--- src/rtl/clk_div_prog.sv ---
// rtl/clk_div_prog.sv - programmable clock divider / period tick generator with glitch-free config reload
// Optional completed-period counter (cyc_count) is enabled by defining CLKDIV_CYC_COUNT_EN.
module clk_div_prog #(
    parameter int CNT_WIDTH      = 32,
    parameter int DEFAULT_PERIOD = 20000000,
    parameter int DEFAULT_HIGH   = 10000000,
    parameter int CYC_WIDTH      = 16
) (
    input  logic                 clk,
    input  logic                 rst_n,
    input  logic                 en,
    input  logic                 cfg_valid,
    output logic                 cfg_ready,
    input  logic [CNT_WIDTH-1:0] cfg_period,
    input  logic [CNT_WIDTH-1:0] cfg_high,
    output logic                 cfg_err,
    output logic                 clk_div_out,
    output logic                 tick
`ifdef CLKDIV_CYC_COUNT_EN
    ,
    output logic [CYC_WIDTH-1:0] cyc_count
`endif
);

    typedef enum logic {
        ST_IDLE = 1'b0,
        ST_RUN  = 1'b1
    } state_t;

    localparam logic [CNT_WIDTH-1:0] RST_PERIOD = CNT_WIDTH'(DEFAULT_PERIOD);
    localparam logic [CNT_WIDTH-1:0] RST_HIGH   = CNT_WIDTH'(DEFAULT_HIGH);
    localparam logic [CNT_WIDTH-1:0] CNT_ONE    = CNT_WIDTH'(1);
    localparam logic [CNT_WIDTH-1:0] CNT_TWO    = CNT_WIDTH'(2);

    state_t               state_q, state_d;
    logic [CNT_WIDTH-1:0] cnt_q, cnt_d;
    logic [CNT_WIDTH-1:0] period_q, period_d;
    logic [CNT_WIDTH-1:0] high_q, high_d;
    logic [CNT_WIDTH-1:0] shd_period_q, shd_period_d;
    logic [CNT_WIDTH-1:0] shd_high_q, shd_high_d;
    logic                 pending_q, pending_d;
    logic                 err_q, err_d;
    logic                 out_q, out_d;
    logic                 tick_q, tick_d;

    logic                 cfg_fire;
    logic                 cfg_ok;
    logic                 cnt_last;
    logic                 run_wrap;
    logic                 apply;

    // Ready is simply "no shadow config waiting", so it is a registered output.
    assign cfg_fire = cfg_valid && !pending_q;
    assign cfg_ok   = (cfg_period >= CNT_TWO) && (cfg_high != '0) && (cfg_high < cfg_period);
    assign cnt_last = (cnt_q == (period_q - CNT_ONE));
    assign run_wrap = (state_q == ST_RUN) && en && cnt_last;

    // State register
    always_ff @(posedge clk) begin
        if (!rst_n) begin
            state_q      <= ST_IDLE;
            cnt_q        <= '0;
            period_q     <= RST_PERIOD;
            high_q       <= RST_HIGH;
            shd_period_q <= RST_PERIOD;
            shd_high_q   <= RST_HIGH;
            pending_q    <= 1'b0;
            err_q        <= 1'b0;
            out_q        <= 1'b0;
            tick_q       <= 1'b0;
        end else begin
            state_q      <= state_d;
            cnt_q        <= cnt_d;
            period_q     <= period_d;
            high_q       <= high_d;
            shd_period_q <= shd_period_d;
            shd_high_q   <= shd_high_d;
            pending_q    <= pending_d;
            err_q        <= err_d;
            out_q        <= out_d;
            tick_q       <= tick_d;
        end
    end

    // Next-state logic
    always_comb begin
        state_d = state_q;
        case (state_q)
            ST_IDLE: if (en)  state_d = ST_RUN;
            ST_RUN:  if (!en) state_d = ST_IDLE;
            default: state_d = ST_IDLE;
        endcase
    end

    // Datapath and registered-output next values
    always_comb begin
        cnt_d        = cnt_q;
        period_d     = period_q;
        high_d       = high_q;
        shd_period_d = shd_period_q;
        shd_high_d   = shd_high_q;
        pending_d    = pending_q;
        apply        = 1'b0;

        case (state_q)
            ST_IDLE: begin
                cnt_d = '0;
                apply = pending_q;
            end
            ST_RUN: begin
                if (!en) begin
                    cnt_d = '0;
                end else if (run_wrap) begin
                    cnt_d = '0;
                    apply = pending_q;
                end else begin
                    cnt_d = cnt_q + CNT_ONE;
                end
            end
            default: cnt_d = '0;
        endcase

        // A pending config only switches in at a period boundary or while idle.
        if (apply) begin
            period_d  = shd_period_q;
            high_d    = shd_high_q;
            pending_d = 1'b0;
        end

        if (cfg_fire && cfg_ok) begin
            shd_period_d = cfg_period;
            shd_high_d   = cfg_high;
            pending_d    = 1'b1;
        end

        err_d  = cfg_fire && !cfg_ok;
        out_d  = (state_d == ST_RUN) && (cnt_d < high_d);
        tick_d = (state_d == ST_RUN) && (cnt_d == '0);
    end

    assign cfg_ready   = !pending_q;
    assign cfg_err     = err_q;
    assign clk_div_out = out_q;
    assign tick        = tick_q;

`ifdef CLKDIV_CYC_COUNT_EN
    logic [CYC_WIDTH-1:0] cyc_q, cyc_d;

    always_comb begin
        cyc_d = cyc_q;
        if (run_wrap) begin
            cyc_d = cyc_q + CYC_WIDTH'(1);
        end
    end

    always_ff @(posedge clk) begin
        if (!rst_n) begin
            cyc_q <= '0;
        end else begin
            cyc_q <= cyc_d;
        end
    end

    assign cyc_count = cyc_q;
`endif

endmodule

--- config.mk ---
export PLATFORM = asap7
export DESIGN_NAME = clk_div_prog
export DESIGN_NICKNAME = d
export VERILOG_FILES = /design/src/rtl/clk_div_prog.sv
export SDC_FILE = /design/constraint.sdc
export NUM_CORES = 1
export LEC_CHECK = 0
export BUFFER_PORTS_ARGS = -buffer_cell BUFx2_ASAP7_75t_R
export CORE_MARGIN = 1.2
export CORE_UTILIZATION = 40
export CORNER = WC
export CTS_CLUSTER_DIAMETER = 40
export CTS_CLUSTER_SIZE = 14
export DETAILED_ROUTE_END_ITERATION = 8
export PLACE_DENSITY_LB_ADDON = 0.12
export SETUP_SLACK_MARGIN = 50.0
export SYNTH_ARGS = -nofsm -noshare
export SYNTH_HDL_FRONTEND = slang
export SYNTH_SLANG_ARGS = --single-unit
export TNS_END_PERCENT = 5
--- constraint.sdc ---
# times in ps, capacitances in fF
create_clock -name clk -period 880 [get_ports clk]
set_input_delay 132 -clock clk [delete_from_list [all_inputs] [get_ports clk]]
set_output_delay 132 -clock clk [all_outputs]
set_load 1 [all_outputs]
* Yosys cells after proc, flatten, opt, wreduce, memory -nomap -nowiden *
Cells that the tools add are included.

storage, ports and cells
  input bits = 68
  word-level logic and storage cells = 41
  output and inout port bits = 4
  flip-flop bits (word level) = 165

cells by class
  $lt $le $gt $ge = 3
  $add $sub $neg = 2
  multiplexer cells = 10
  bitwise gates (word level) = 1
  equality and inequality tests = 1
  reductions and logical operators = 14

operators by type and width
  operator                                               count
  2-to-1 mux 32 bit                                      3
  < comparator 32 bit                                    2
  case mux 32 bit (2 select lines)                       1
  adder 32 x 1 -> 32 bit (second input constant)         1
  equality test 32 bit                                   1
  >= comparator 32 x 2 -> 1 bit (second input constant)  1
  logical NOT 32 bit                                     1
  nonzero test 32 bit                                    1
  subtractor 32 x 1 -> 32 bit (second input constant)    1
  logical AND 1 bit                                      9
  2-to-1 mux 1 bit                                       5
  logical NOT 1 bit                                      2
  case mux 1 bit (2 select lines)                        1
  nonzero test 2 bit                                     1
  NOT 1 bit                                              1

* Logic depth before layout (Yosys ltp) *
Gate-level depths: netlist of run 1.

  depth after elaboration = 9
  depth in mapped cells = 18

* Worst setup path after synthesis of run 1 *
Ideal clock, no wire load.

  path kind = reg2reg
  from = reg period_q[1]
  to = reg out_q (netlist: clk_div_out)
  data arrival time = 931.1 ps
  library setup time = 28.2 ps
  cell stages (with the launch flop) = 18
  path slack = -79.4 ps
  data required time = 851.8 ps
  period minus slack after synthesis = 959.4 ps
  path through = DFFHQNx1 BUFx2 AND4x1 BUFx2 AND4x1 AND3x1 XNOR2x2 AO22x1 OR5x1 OR3x1 BUFx2 AO22x1 OA211x2 NOR2x1 AND5x1 OA21x2 OA21x2 OA21x2

on the way
  word-level cells in the longest chain between the ends = 9
  elaborated cells between the ends (all ways) = 12
  classes of those cells = add/sub (1); order compare (1); eq/ne (1); mux (7); reduce/logical (2)

ends and longest elaborated chain
  what                             line  text
  start: declaration               37    logic [CNT_WIDTH-1:0] period_q, period_d;
  start signal: assignment         74    period_q <= period_d;
  subtractor 32 x 1 -> 32 bit (*)  55    assign cnt_last = (cnt_q == (period_q - CNT_ONE));
  equality test 32 bit (*)         55
  logical AND 1 bit (*)            56    assign run_wrap = (state_q == ST_RUN) && en && cnt_last;
  2-to-1 mux 1 bit                 113   end else if (run_wrap) begin
  2-to-1 mux 1 bit                 111   if (!en) begin
  case mux 1 bit (2 select lines)  105   case (state_q)
  2-to-1 mux 32 bit                124   if (apply) begin
  < comparator 32 bit (*)          137   out_d = (state_d == ST_RUN) && (cnt_d < high_d);
  logical AND 1 bit (*)            137
  end signal: assignment           80    out_q <= out_d;
  end: declaration                 43    logic out_q, out_d;

Mark *: on every way between the ends. The rest lies on a longest branch, timed or not.
A chain may end at the register's enable or synchronous reset.

* Worst setup path after layout of run 1 *
Same ends and word-level chain as after synthesis.

==> results.ini, run 1 <==
[status]
status = finished, violations left
failed_checks = setup timing

[synthesis]
synth_fa_ha_area_share_pct = 0.735
synth_simple_gate_area_share_pct = 30.2
synth_nets = 1370
synth.distinct_cells = 37
synthCells = 1302
synth.avg_cell_area_sq_um = 0.123
yosysWarnings = 1
synth_comb_area_leader = simple AND/OR/NAND/NOR gates
netlist.area_leader.share_pct = 29.9
async_flop_share_pct = 0
synth-xor-area-share_pct = 8.68
ys_ff_latch = 165
synth-compound-area-share_pct = 21.1
synth_largest_area_cell = DFFHQNx1
synth_area_sq_um = 161
ys_seq_area_share_pct = 29.9
netlist_top_cells_area = DFFHQNx1 (30%), NAND2x1 (7.9%), BUFx2 (6.5%), OA211x2 (6.4%), AND2x2 (5.3%)
ys.flop_type = DFFHQNx1

[die]
dieArea_sq_um = 504
ioPinCount = 72
fp.dieH_microns = 22.4
start_util_pct = 40.8
die_w_microns = 22.4
core_area_sq_um = 394
rows = 73

[placement]
hpwl_mm = 3.34
io_buffers = 71
pre_cts_ws_ps = -47.1
detailed_place.area_sq_um = 175
gp_congestion = 0.569

[clock_tree]
cts_htree_levels = 4
clock_sinks = 165
cts.path.max_buffers = 2
clock-root-buffer = BUFx4
cts_tree = done
insertion_delay_ps = 130
cts_buffers = 17
path_clk_slew_ps = 25

[setup_path]
path_max_fanout = 7
crit_path_start = period_q[1]
reg2reg_depth = 16
endpoint_kind = register
r2r_end = clk_div_out
crit_type = register to register
arrival_ps = 1017
cp-start-kind = register
required_ps = 1001
reg2reg_slack_ps = -16
reg2reg_from = period_q[1]

[flow_run]
maxCapViolations = 0

[global_route]
grt_overflow = 0
grt_max_degree = 87
grt_pass1_wl_mm = 6.24
track_usage_pct = 9.95
grt_pass1_vias = 10800

[layout]
stdcell_area_sq_um = 184
antenna_cells = 0
area_growth_pct = 14.4
final_cell_mix = BUFx2 (236), DFFHQNx1 (165), NAND2x1 (144), INVx1 (95), AND2x2 (95)
drive_above_1_share_pct = 45.3
layout_commonest_cell = BUFx2
final_nets = 1525
utilization_pct = 46.7

[power]
power_density_nw_per_um2 = 2580
ir_worst_vdd_v = 0.00108
p_total_uw = 474
p_leak_uw = 2.50

[timing]
hold_violations = 0
period_share_pct = 102
setup_viol = 1
fmax_mhz = 1120
fin_ws_ps = -16.3
maxSlewViolCount = 0
rsz0062_at_grt = yes
relSlewSlack_pct = 4.66
fin_crit_ps = 896
fin_hold_ws_ps = 47.2
finClkSkew_ps = 9.56
tightestPinTransition_ps = 305

[detailed_routing]
final_antenna_net_count = 0
drcViolationCount = 0
vias = 12300
viasPerCell = 7.58
drt-initial-drc-count = 342
drt_pre_antenna_iters = 4
wl_per_cell_microns = 2.62
drt_wl_total_mm = 4.24

[hold_path]
holdPathStages = 3
min_path_type = input port to register
hp-start = cfg_period[24]
min_to = shd_period_q[24]

## cell usage after synthesis, types with 5 or more instances
library cell    n
OAI21x1        29
AOI22x1         8
NOR3x1          5
NOR2x1         37
BUFx2         144
OR3x1          29
AO22x1         18
OA21x2         18
AO221x1        10
AND2x2         98
XOR2x2         39
AND4x1         39
MAJx2           9
AND5x1         17
OA211x2        88
AOI211x1       12
DFFHQNx1      165
AOI21x1        16
INVx1          96
NAND3x1        10
AO32x1          7
AND3x1         74
OR4x1          32
NAND2x1       145
AO31x2          7
XNOR2x2        48
OR5x1          16
AO21x1         51
OR2x2          18
## repair_timing
| item | CTS | global route |
|---|---|---|
| cloned | 2 | 1 |
| pin swaps | 24 | 12 |
| endpoints found under the setup margin | 2 | 2 |
| setup buffers | 14 | 1 |
| gates resized for setup | 34 | 0 |
| hold buffers | 0 | 0 |
## worst max path at each step
stage,endpoint,cells past startpoint
4_1_cts,clk_div_out,17
3_5_place_dp,clk_div_out,16
5_1_grt,clk_div_out,17
6_report,clk_div_out,16
2_1_floorplan,clk_div_out,16
3_3_place_gp,clk_div_out,16
## cell families after synthesis
logic type	after synthesis
compound gates	278
xor+xnor	87
fa+ha+maj	9
buf+inv	243
flops	165
simple gates	520
## final cells by class
| type | count | area (sq um) |
|---|---|---|
| fill | 2079 | 210 |
| multi-input combinational | 894 | 98.5 |
| sequential | 165 | 48.1 |
| timing repair buffer | 283 | 22.3 |
| clock buffer | 22 | 4.77 |
| tap | 146 | 4.26 |
| inverter | 96 | 4.21 |
| clock inverter | 10 | 1.72 |
## per-stage QoR
| stage | TNS [ps] | cells |
|---|---|---|
| floorplan | -128 | 1302 |
| global placement | -68.7 | 1566 |
| detailed placement | -82.8 | 1566 |
| CTS | -2.90 | 1614 |
| global route | -38.3 | 1616 |
| finish | -16.3 | 1616 |
## where the power goes
| group | leakage [uW] | internal [uW] | switching (uW) |
|---|---|---|---|
| sequential | 0.460 | 190 | 8.51 |
| combinational | 1.92 | 51.5 | 48.9 |
| clock | 0.121 | 96.3 | 76.5 |
## per-layer routing
layer / share of wire [%] / up-vias / global-route usage (%) / wire [microns]
M4: 6.7 / 62 / 2.51 / 282
M1: - / 4815 / - / -
M7: 0 / - / 0 / 0
M6: 0 / 0 / 0 / 0
M2: 44 / 6823 / 24.2 / 1850
M3: 48 / 551 / 19.7 / 2020
M5: 1.9 / 0 / 1.95 / 82
## critical path, stage by stage, from the launching register on
cell and delay (ps):
DFFHQNx1 82, AND4x2 78, BUFx6f 41, AND3x2 46, AND4x1 55, XNOR2x2 41
AND5x1 58, AND4x2 63, AO31x2 63, BUFx6f 44, AOI22x1 26, AO32x1 59
OR4x1 53, OR4x1 52, AO221x1 49, OA21x2 38, OA21x2 36
## state kept, by name, indices dropped and copies added (netlist names)
| signal | count |
|---|---|
| cnt_q | 32 |
| high_q | 32 |
| period_q | 32 |
| shd_high_q | 32 |
| shd_period_q | 32 |
| cfg_err | 1 |
| clk_div_out | 1 |
| pending_q | 1 |
| state_q | 1 |
| tick | 1 |
No activity file was read; power rests on OpenSTA's default activity.
==> inputs of run 2 (changes only) <==
--- a/config.mk
+++ b/config.mk
@@ -12,7 +12,7 @@
 export CTS_CLUSTER_DIAMETER = 40
 export CTS_CLUSTER_SIZE = 14
 export DETAILED_ROUTE_END_ITERATION = 8
-export PLACE_DENSITY_LB_ADDON = 0.12
+export PLACE_DENSITY = 0.69
 export SETUP_SLACK_MARGIN = 50.0
 export SYNTH_ARGS = -nofsm -noshare
 export SYNTH_HDL_FRONTEND = slang
==> run 2 against run 1 <==
The flow still finishes with violations (setup timing). Register-to-register slack better by 10 ps. Clock skew fell by 0.17 ps. Sequential power about the same. Cell count fell by 2.6%. Clock power is 8% lower. First-iteration DRC count shrank 8.8%. Combinational power barely moved. Flip-flop and latch count unchanged. Critical path depth increased by 2. Core utilization fell by 0.90 points.
==> results.ini, run 2 (synthesis results as in run 1) <==
[clock_tree]
path_clk_slew_ps = 27  ; was 25 ps
ctsHoldBuffers = 0  ; unchanged
clock_sinks = 165  ; unchanged
cts_tree = done  ; unchanged
cts.path.max_buffers = 2  ; unchanged
cts_buffers = 17  ; unchanged
insertion_delay_ps = 128  ; was 130 ps
cts_htree_levels = 4  ; unchanged
clock-root-buffer = BUFx4  ; unchanged

[layout]
antenna_cells = 0  ; unchanged
layout.cells.non_filler = 1574  ; was 1,616
drive_above_1_share_pct = 43.8  ; was 45.3%
final_nets = 1483  ; was 1,525
layout_commonest_cell = BUFx2  ; unchanged
seqCellArea_sq_um = 48.1  ; unchanged
stdcell_area_sq_um = 180  ; was 184 sq um
area_growth_pct = 12.2  ; was 14.4%
multiInputGateArea_sq_um = 98.2  ; was 98.5 sq um
final_cell_mix = BUFx2 (207), DFFHQNx1 (165), NAND2x1 (144), AND2x2 (98), INVx1 (96)  ; was BUFx2 (236), DFFHQNx1 (165), NAND2x1 (144), INVx1 (95), AND2x2 (95)
n_fill_cell = 1856  ; was 2,079

[timing]
setup_viol = 1  ; unchanged
hold_violations = 0  ; unchanged
fin_ws_ps = -6.21  ; was -16.3 ps
relSlewSlack_pct = 20.4  ; was 4.66%
period_share_pct = 101  ; was 102%
rsz0062_at_grt = yes  ; unchanged
finClkSkew_ps = 9.39  ; was 9.56 ps
maxSlewViolCount = 0  ; unchanged
fmax_mhz = 1130  ; was 1120 MHz
tightestPinTransition_ps = 255  ; was 305 ps
fin_crit_ps = 886  ; was 896 ps

[detailed_routing]
wl_per_cell_microns = 2.46  ; was 2.62 microns
drt_pre_antenna_iters = 4  ; unchanged
drcViolationCount = 0  ; unchanged
drt-initial-drc-count = 312  ; was 342
vias = 12300  ; about the same
viasPerCell = 7.79  ; was 7.58
final_antenna_net_count = 0  ; unchanged
drt_wl_total_mm = 3.87  ; was 4.24 mm

[placement]
placed_cells = 1536  ; was 1,566
detailed_place.area_sq_um = 172  ; was 175 sq um
pre_cts_ws_ps = -15.5  ; was -47.1 ps
io_buffers = 71  ; unchanged
gp_congestion = 0.562  ; was 0.569
hpwl_mm = 3.07  ; was 3.34 mm

[setup_path]
reg2reg_from = period_q[10]  ; was period_q[1]
r2r_end = clk_div_out  ; unchanged
reg2reg_slack_ps = -6  ; was -16 ps
arrival_ps = 992  ; was 1017 ps
reg2reg_depth = 18  ; was 16
cp-start-kind = register  ; unchanged
endpoint_kind = register  ; unchanged
required_ps = 985  ; was 1001 ps
crit_type = register to register  ; unchanged
path_max_fanout = 9  ; was 7

[die]
core_area_sq_um = 394  ; unchanged
rows = 73  ; unchanged
die_w_microns = 22.4  ; unchanged
ioPinCount = 72  ; unchanged
start_util_pct = 40.8  ; unchanged
fp.dieH_microns = 22.4  ; unchanged
dieArea_sq_um = 504  ; unchanged

[status]
status = finished, violations left  ; unchanged
failed_checks = setup timing  ; unchanged

[global_route]
grt_pass1_wl_mm = 5.83  ; was 6.24 mm
grt_pass1_vias = 10800  ; about the same
grt_overflow = 0  ; unchanged
grt_max_degree = 62  ; was 87
track_usage_pct = 9.02  ; was 9.95%

[power]
power_frac_comb_pct = 21.6  ; about the same
p_switching_uw = 131  ; was 134 uW
power_density_nw_per_um2 = 2540  ; was 2580 nW/um^2
p_leak_uw = 2.39  ; was 2.50 uW
p_clk_share_pct = 35.0  ; was 36.5%
sw_frac_of_total_pct = 28.7  ; was 28.3%
intPower_uw = 324  ; was 337 uW
ir_worst_vdd_v = 0.00142  ; was 0.00108 V
power_frac_seq_pct = 43.4  ; was 41.9%

[hold_path]
holdPathStages = 3  ; unchanged
min_path_type = input port to register  ; unchanged
hp-start = cfg_period[13]  ; was cfg_period[24]
min_to = shd_period_q[13]  ; was shd_period_q[24]

[flow_run]
maxCapViolations = 0  ; unchanged

## run 2: cell count changes in the layout (fill, tap and decap cells not counted), moves of 3 or more
cell / previous run / this run
AND2x4: 3 / 0
CKINVDCx5p33: 1 / 4
BUFx3: 29 / 19
AND2x2: 95 / 98
INVx6: 5 / 2
BUFx2: 236 / 207
## run 2: final cells by class
| class | instances | share of cell area (%) |
|---|---|---|
| Multi-Input combinational cell | 894 | 54.5 |
| Sequential cell | 165 | 26.7 |
| Timing Repair Buffer | 241 | 10.4 |
| Tap cell | 146 | 2.36 |
| Clock buffer | 21 | 2.33 |
| Inverter | 96 | 2.33 |
| Clock inverter | 11 | 1.38 |
## run 2: metrics by stage
stage	total power (uW)	hold slack [ps]	setup TNS [ps]	util, %
6_report	458	45.0	-6.21	45.8
5_1_grt	469	36.5	-45.7	45.8
4_1_cts	458	39.8	0	45.6
3_5_place_dp	301	94.1	-25.6	43.8
3_3_place_gp	301	94.2	-11.7	43.8
2_1_floorplan	283	90.4	-128	-
## run 2: how the worst max path moves through the flow
stage            startpoint           to  depth (start not counted)
2_1_floorplan      cnt_q[0]  clk_div_out                         16
6_report       period_q[10]  clk_div_out                         18
4_1_cts         period_q[1]  clk_div_out                         16
3_3_place_gp    period_q[3]  clk_div_out                         18
3_5_place_dp    period_q[3]  clk_div_out                         18
5_1_grt         period_q[1]  clk_div_out                         16
## run 2: power by group through the flow
stage / Combinational (uW) / Clock (uW) / Sequential, uW
floorplan: 80.1 / 0 / 203
global placement: 96.1 / 0 / 204
detailed placement: 96.8 / 0 / 204
CTS: 97.7 / 162 / 198
global route: 103 / 167 / 199
finish: 98.7 / 160 / 199
## run 2: critical path: stages (launching register included)
cell,delay [ps]
DFFHQNx1,96
AND4x1,65
AND4x1,70
AND3x1,58
XNOR2x2,60
OR4x1,63
OR3x1,51
OR3x1,50
BUFx6f,35
BUFx6f,33
BUFx2,33
AOI22x1,35
AO32x1,48
BUFx2,31
NOR2x1,15
AND4x1,31
OAI22x1,22
OA21x2,35
OA21x2,30
## run 2: metal layers
layer	vias to the layer above	routed length, microns	global-route usage [%]
M1	4731	-	-
M2	6645	1580	22.6
M3	821	1780	17.0
M4	62	396	2.25
M5	0	101	2.12
M6	0	0	0
M7	-	0	0
## run 2: repair_timing
action / in CTS / in global routing
setup endpoints to repair: 2 / 2
setup buffers: 3 / 3
gates resized for setup: 14 / 13
pin swaps: 5 / 10
